[config.mk]
export PLATFORM = asap7
export DESIGN_NAME = score_mat_collector_flat
export DESIGN_NICKNAME = d
export VERILOG_FILES = /design/src/rtl/score_mat_collector_if.sv /design/src/rtl/score_mat_collector.sv /design/src/flat_wrapper.sv
export SDC_FILE = /design/constraint.sdc
export NUM_CORES = 2
export LEC_CHECK = 0
export ABC_AREA = 0
export BUFFER_PORTS_ARGS = -buffer_cell BUFx4_ASAP7_75t_R
export CORE_AREA = 0.8 0.8 38.7 38.9
export CORNER = WC
export DETAILED_ROUTE_END_ITERATION = 6
export DIE_AREA = 0 0 39.5 39.7
export PLACE_DENSITY = 0.69
export SLEW_MARGIN = 25
export SYNTH_ARGS = -nofsm -noshare
export SYNTH_HDL_FRONTEND = slang
export SYNTH_SLANG_ARGS = --single-unit
[constraint.sdc]
# times in ps, capacitances in fF
create_clock -name clk -period 10260 [get_ports clk]
set_input_delay 2052 -clock clk [delete_from_list [all_inputs] [get_ports clk]]
set_output_delay 2052 -clock clk [all_outputs]
set_load 1 [all_outputs]
[src/rtl/score_mat_collector_if.sv]
// ---------------------------------------------------------------------------
// score_mat_collector_if
//   Bundles the row-input stream and the packed-matrix output stream of the
//   score matrix collector.
//
//   Handshake semantics (both streams): a transfer happens on a rising clk
//   edge where valid and ready are both 1. The producer holds its payload
//   and valid steady until that edge. The consumer may drive ready
//   independently of valid.
//
//   Signals
//     in_row    master->slave  one score row, element j at [W*(j+1)-1:W*j]
//     in_valid  master->slave  in_row/in_last valid
//     in_last   master->slave  final row of the current matrix
//     in_ready  slave->master  collector can accept a row
//     out_mat   slave->master  packed matrix, row i at [W*C*(i+1)-1:W*C*i]
//     out_valid slave->master  out_mat holds a complete matrix
//     out_ready master->slave  downstream accepts out_mat
//     err_len   slave->master  sticky matrix-length error flag
// ---------------------------------------------------------------------------
interface score_mat_collector_if #(
    parameter int DATA_WIDTH = 16,
    parameter int ROW_IN     = 8,
    parameter int COL_IN     = 8
);
    logic [DATA_WIDTH*COL_IN-1:0]        in_row;
    logic                                in_valid;
    logic                                in_last;
    logic                                in_ready;
    logic [DATA_WIDTH*ROW_IN*COL_IN-1:0] out_mat;
    logic                                out_valid;
    logic                                out_ready;
    logic                                err_len;

    modport master (
        output in_row, in_valid, in_last, out_ready,
        input  in_ready, out_mat, out_valid, err_len
    );

    modport slave (
        input  in_row, in_valid, in_last, out_ready,
        output in_ready, out_mat, out_valid, err_len
    );
endinterface

[src/rtl/score_mat_collector.sv]
// ---------------------------------------------------------------------------
// score_mat_collector
//   Collects an attention score matrix one row per beat, scales every element
//   by 2^-SCALE_SHIFT (arithmetic shift, rounds toward -inf), and presents the
//   whole packed matrix to the row-wise softmax. Rows that were never
//   delivered read as the most negative value so they carry ~0 softmax weight.
//
//   Ports
//     clk          rising-edge clock
//     rst          asynchronous active-high reset
//     bus          score_mat_collector_if.slave (row input, matrix output,
//                  sticky err_len)
//     dbg_state_o  FSM state: 0 = FILL (collecting rows), 1 = FULL (presenting)
// ---------------------------------------------------------------------------
module score_mat_collector #(
    parameter int DATA_WIDTH  = 16,
    parameter int ROW_IN      = 8,
    parameter int COL_IN      = 8,
    parameter int SCALE_SHIFT = 2
) (
    input  logic                 clk,
    input  logic                 rst,
    score_mat_collector_if.slave bus,
    output logic                 dbg_state_o
);
    localparam int ROW_W = DATA_WIDTH * COL_IN;
    localparam int CNT_W = (ROW_IN > 1) ? $clog2(ROW_IN) : 1;
    localparam logic [CNT_W-1:0] LAST_ROW = CNT_W'(ROW_IN - 1);
    localparam logic [DATA_WIDTH-1:0] MIN_VAL = {1'b1, {(DATA_WIDTH-1){1'b0}}};

    typedef enum logic {
        FILL = 1'b0,
        FULL = 1'b1
    } state_t;

    state_t                       state_q;
    logic [CNT_W-1:0]             row_cnt_q;
    logic [ROW_IN-1:0]            row_mask_q;
    logic [ROW_IN-1:0][ROW_W-1:0] buffer_q;
    logic                         in_ready_q;
    logic                         out_valid_q;
    logic                         err_len_q;

    logic [ROW_W-1:0]             scaled_row_d;
    logic                         at_last_row_d;
    logic                         close_d;
    logic                         len_err_d;

    // Element-wise signed shift of the incoming row.
    always_comb begin
        scaled_row_d = '0;
        for (int j = 0; j < COL_IN; j++) begin
            scaled_row_d[j*DATA_WIDTH +: DATA_WIDTH] =
                $signed(bus.in_row[j*DATA_WIDTH +: DATA_WIDTH]) >>> SCALE_SHIFT;
        end
    end

    // A matrix closes on in_last or when the buffer is full, whichever is
    // first. The length is wrong exactly when those two disagree.
    assign at_last_row_d = (row_cnt_q == LAST_ROW);
    assign close_d       = bus.in_last || at_last_row_d;
    assign len_err_d     = bus.in_last != at_last_row_d;

    always_ff @(posedge clk or posedge rst) begin
        if (rst) begin
            state_q     <= FILL;
            row_cnt_q   <= '0;
            row_mask_q  <= '0;
            buffer_q    <= '0;
            in_ready_q  <= 1'b1;
            out_valid_q <= 1'b0;
            err_len_q   <= 1'b0;
        end else begin
            case (state_q)
                FILL: begin
                    if (bus.in_valid && in_ready_q) begin
                        buffer_q[row_cnt_q]   <= scaled_row_d;
                        row_mask_q[row_cnt_q] <= 1'b1;
                        if (close_d) begin
                            state_q     <= FULL;
                            row_cnt_q   <= '0;
                            in_ready_q  <= 1'b0;
                            out_valid_q <= 1'b1;
                            if (len_err_d) begin
                                err_len_q <= 1'b1;
                            end
                        end else begin
                            row_cnt_q <= row_cnt_q + CNT_W'(1);
                        end
                    end
                end
                FULL: begin
                    // Only the mask is cleared; stale buffer rows are hidden
                    // behind it until overwritten.
                    if (bus.out_ready) begin
                        state_q     <= FILL;
                        row_mask_q  <= '0;
                        in_ready_q  <= 1'b1;
                        out_valid_q <= 1'b0;
                    end
                end
                default: state_q <= FILL;
            endcase
        end
    end

    // Undelivered rows read as MIN in every element.
    always_comb begin
        bus.out_mat = '0;
        for (int i = 0; i < ROW_IN; i++) begin
            bus.out_mat[i*ROW_W +: ROW_W] = row_mask_q[i] ? buffer_q[i] : {COL_IN{MIN_VAL}};
        end
    end

    assign bus.in_ready  = in_ready_q;
    assign bus.out_valid = out_valid_q;
    assign bus.err_len   = err_len_q;
    assign dbg_state_o   = state_q;
endmodule

[src/flat_wrapper.sv]
// flat-port wrapper written by rule: the top's interface ports become plain ports
module score_mat_collector_flat 
#(
    parameter int DATA_WIDTH  = 16,
    parameter int ROW_IN      = 8,
    parameter int COL_IN      = 8,
    parameter int SCALE_SHIFT = 2
)
  (clk, rst, dbg_state_o, bus_in_row, bus_in_valid, bus_in_last, bus_out_ready, bus_in_ready, bus_out_mat, bus_out_valid, bus_err_len);
  score_mat_collector_if #(.DATA_WIDTH(DATA_WIDTH), .ROW_IN(ROW_IN), .COL_IN(COL_IN)) bus_i ();
  input  logic clk;
  input  logic rst;
  output logic dbg_state_o;
  input wire logic [$bits(bus_i.in_row)-1:0] bus_in_row;
  input wire logic [$bits(bus_i.in_valid)-1:0] bus_in_valid;
  input wire logic [$bits(bus_i.in_last)-1:0] bus_in_last;
  input wire logic [$bits(bus_i.out_ready)-1:0] bus_out_ready;
  output wire logic [$bits(bus_i.in_ready)-1:0] bus_in_ready;
  output wire logic [$bits(bus_i.out_mat)-1:0] bus_out_mat;
  output wire logic [$bits(bus_i.out_valid)-1:0] bus_out_valid;
  output wire logic [$bits(bus_i.err_len)-1:0] bus_err_len;
  assign bus_i.in_row = bus_in_row;
  assign bus_i.in_valid = bus_in_valid;
  assign bus_i.in_last = bus_in_last;
  assign bus_i.out_ready = bus_out_ready;
  assign bus_in_ready = bus_i.in_ready;
  assign bus_out_mat = bus_i.out_mat;
  assign bus_out_valid = bus_i.out_valid;
  assign bus_err_len = bus_i.err_len;
  score_mat_collector #(.DATA_WIDTH(DATA_WIDTH), .ROW_IN(ROW_IN), .COL_IN(COL_IN), .SCALE_SHIFT(SCALE_SHIFT)) u_core (.clk(clk), .rst(rst), .bus(bus_i), .dbg_state_o(dbg_state_o));
endmodule
==> results.md <==
* Status: finished, final reports clean
* Top post-synthesis cells by area: DFFASRHQNx1_ASAP7_75t_R 54%, OA21x2_ASAP7_75t_R 14%, NAND2x1_ASAP7_75t_R 13%, NOR2x1_ASAP7_75t_R 12%, BUFx2_ASAP7_75t_R 2.7%
* Data arrival time of the worst path at 749 ps
* Top FF cell, synth: DFFASRHQNx1_ASAP7_75t_R
* Share of synthesized registers carrying an async set or reset at 100%
* 1st-pass router iterations at 4
* Flop2flop setup slack at 9449 ps
* # IOs at 1,161
* TritonCTS clock tree: done
* Period minus WS final at 2801 ps
* Critical path start-end classification: reg2out
* Worst R2R Start: u_core.dbg_state_o
* Pwr dens at 587 nW/um^2
* Maximum number of buffers from clock root to sink at 3
* Share of synthesized area occupied by flip-flops and latches at 54.3%
* Drt via density at 7.47
* Die Y-Extent at 39.7 um
* Buffering stage count on the worst path with inverters included at 3
* Sum of routed wire length over all layers at 20.6 mm
* Clk root buf: BUFx8_ASAP7_75t_R
* Placement-stage cell area at 780 um^2
* Aggregate global routing overflow at 0
* Worst-case reg-to-reg path depth at 5
* Share of total power in the clock network at 13.4%
* Core outline area at 1440 um^2
* Data required time of the worst path at 8208 ps
* Part of the power in combinational logic at 48.8%
* Die area at 1570 um^2
* Xor/xnor cell area share of the yosys netlist at 0.0505%
* Total count of hold-check failures in the final report at 0
* RSZ-0062 raised after global routing: false
* Hold Path Sink: u_core.bus.out_valid
* Vias in the first global route at 40,100
* Post-cts gate resize count at 0
* Maximum fanout encountered on the critical timing path at 40
* Adder-cell share of the synthesized area at 0%
* Register share of total power at 37.8%
* Hold/Removal Path Class: reg2reg
* Max Clk Rate at 0.357 GHz
* Ratio of cells with drive above 1 in the final layout at 37.9%
* Combinational family with the most area after synthesis: simple AND/OR/NAND/NOR gates
* Clk sink count at 911
* Hold path depth at 1
* Die span in x at 39.5 um
* Post-synthesis area per instance at 0.155 um^2
* Worst hold path startpoint: u_core.bus.out_valid
* Wire length per cell at 3.25 um
* Pin count of the biggest net entering global routing at 78
* Dominant cell type by area after synthesis: DFFASRHQNx1_ASAP7_75t_R
* Row count at 141
* Post-route cell area at 811 um^2
* Cell family contributing the most delay on the critical path: buffers and inverters
* DRT iter0 DRCs at 1,084
* Kind of launch point of the worst setup path: flop
* Wire length of the first global-routing pass at 28.6 mm
* RePlAce Congestion at 0.592
* Number of failing setup endpoints in the final timing report at 0
* Number of CTS-inserted buffers at 52
* Cell internal power dissipation at 0.304 mW
* Cell chain of the critical path: BUFx5 > BUFx2 > NOR2x1 > BUFx4
* Global routing usage summed across all routing layers at 15.3%
* Cell type of the slowest stage on the worst timing path: BUFx2_ASAP7_75t_R
* Reg2Reg Capture Point: u_core.buffer_q[748]
* Switching part of the total at 34.0%
* Count of antenna-violating nets left after detailed routing at 0
* Post-CTS setup buffer count at 0
* Synth cell count leaders: 962 x NAND2x1_ASAP7_75t_R, 911 x DFFASRHQNx1_ASAP7_75t_R, 897 x NOR2x1_ASAP7_75t_R
* Cell area after technology mapping at 636 um^2
* Setup TNS Final at 0 ps
* Synth top area share at 54.3%
* Simple-Gate Fraction of Synth Area at 25.9%
* Worst slew margin at 27.5%
* Total power draw at 0.477 mW
* Effective utilization at floorplan at 44.1%
* Count of inserted antenna diode cells at 0
* Area fraction in compound gates after synthesis at 14.6%
* Leakage power of the design at 10,000 nW
* Number of flip-flops and latches in the synthesized netlist at 911
* Largest stage delay on the critical path at 149 ps
* Worst setup skew after layout at 19.2 ps
* Total net switching power at 0.162 mW
* Source-to-sink clock delay at the later pin of the worst-skew pair at 156 ps
* Final net count at 6,075
* Share of the clock period used by the worst path after layout at 27.3%
* Element type at the critical path end: output pin
* Most instantiated library cell after synthesis: NAND2x1_ASAP7_75t_R
* Synth Instances at 4,090
* Half-perimeter wire length of the detailed placement result at 14.8 mm
* Clock-pin slew of the registers on the worst-case setup and hold paths at 25 ps
* Count of unique library cells instantiated by Yosys at 21
* Synth-to-Final Area Change at 27.7%
* Transition time at the pin with the least slew margin at 232 ps
* Hold Buf Count CTS at 0
* Max-slew violations at 0
* Yosys Warn Count at 1
* Detailed-route via count at 47,300
* Maximum vdd ir drop at 322 uV
* Max-cap check violation count at 0
* DRC violation count after routing at 0
* H-tree Lvls at 2
* Count of buffers inserted at the top-level ports at 1,144
==> final cells by class <==
| cell class | instances | area, um^2 |
|---|---|---|
| Clock inverter | 23 | 2.41 |
| Tie cell | 911 | 39.8 |
| Tap cell | 353 | 10.3 |
| Fill cell | 7508 | 630 |
| Inverter | 17 | 0.904 |
| Timing Repair Buffer | 1260 | 135 |
| Sequential cell | 911 | 345 |
| Multi-Input combinational cell | 2789 | 258 |
| Clock buffer | 73 | 19.7 |
==> metal layers <==
| metal | global-route usage, % | routed length, um | up-vias |
|---|---|---|---|
| M1 | - | - | 15700 |
| M2 | 34.0 | 6700 | 26900 |
| M3 | 28.4 | 9220 | 4094 |
| M4 | 10.1 | 3830 | 669 |
| M5 | 3.40 | 834 | 4 |
| M6 | 0 | 1 | 0 |
| M7 | 0 | 0 | - |
==> cell usage in the layout, fill, tap and decap left out <==
cell                     instances
BUFx4f_ASAP7_75t_R               4
BUFx16f_ASAP7_75t_R             68
AND3x1_ASAP7_75t_R               2
INVx8_ASAP7_75t_R                3
AND2x2_ASAP7_75t_R               3
CKINVDCx10_ASAP7_75t_R           1
BUFx12_ASAP7_75t_R               2
OR2x2_ASAP7_75t_R                1
XNOR2x2_ASAP7_75t_R              2
NOR2x1_ASAP7_75t_R             897
INVx4_ASAP7_75t_R                6
TIEHIx1_ASAP7_75t_R            911
BUFx4_ASAP7_75t_R             1144
BUFx3_ASAP7_75t_R               22
OA21x2_ASAP7_75t_R             896
AOI21x1_ASAP7_75t_R              8
BUFx8_ASAP7_75t_R               15
BUFx5_ASAP7_75t_R               37
INVx2_ASAP7_75t_R                8
OAI21x1_ASAP7_75t_R              3
OR3x1_ASAP7_75t_R                3
INVx5_ASAP7_75t_R                4
NAND2x1_ASAP7_75t_R            962
OR4x1_ASAP7_75t_R                2
BUFx10_ASAP7_75t_R               8
BUFx12f_ASAP7_75t_R              8
AO21x1_ASAP7_75t_R               3
INVx1_ASAP7_75t_R                8
BUFx6f_ASAP7_75t_R              13
OR5x1_ASAP7_75t_R                7
INVx6_ASAP7_75t_R                1
BUFx2_ASAP7_75t_R               12
DFFASRHQNx1_ASAP7_75t_R        911
INVx3_ASAP7_75t_R                9
==> how the worst max path moves through the flow <==
stage | from | to | slack [ps] | cells after the start
6_report | u_core.row_mask_q[5] | bus_out_mat[653] | 7459 | 4
3_5_place_dp | rst | u_core.buffer_q[1011] | 7384 | 7
3_3_place_gp | rst | u_core.buffer_q[874] | 7356 | 7
5_1_grt | u_core.row_mask_q[5] | bus_out_mat[653] | 7424 | 4
2_1_floorplan | rst | u_core.bus.in_ready | 2702 | 1
4_1_cts | u_core.row_mask_q[3] | bus_out_mat[509] | 7438 | 4
==> stage by stage <==
step | worst slack, ps | util [%] | instances | hold slack [ps]
4_1_cts | 7438 | 55.7 | 6303 | 84.5
3_3_place_gp | 7356 | 54.1 | 6203 | 83.7
5_1_grt | 7424 | 56.3 | 6337 | 87.4
2_1_floorplan | 2702 | - | 5000 | 79.4
6_report | 7459 | 56.3 | 6337 | 84.7
3_5_place_dp | 7384 | 54.1 | 6207 | 84.5
==> state kept, by name, summed over array words and instances, names as in the netlist <==
name and cells:
u_core.buffer_q 896, u_core.row_mask_q 8, u_core.row_cnt_q 3, u_core.bus.err_len 1, u_core.bus.in_ready 1, u_core.bus.out_valid 1
u_core.dbg_state_o 1
==> power by group through the flow <==
stage / clock [mW] / sequential, mW / combinational (mW)
3_5_place_dp: 0 / 0.181 / 0.230
2_1_floorplan: 0 / 0.183 / 0.138
3_3_place_gp: 0 / 0.181 / 0.228
5_1_grt: 0.0664 / 0.182 / 0.243
4_1_cts: 0.0638 / 0.180 / 0.231
6_report: 0.0638 / 0.180 / 0.233
==> logic make-up after synthesis <==
logic type,count (synthesis)
XOR/XNOR,2
other,1
AND/OR/NAND/NOR,1877
AO/OA/AOI/OAI,910
buffers and inverters,389
flip-flops,911
Power figures use the tool's default switching activity.
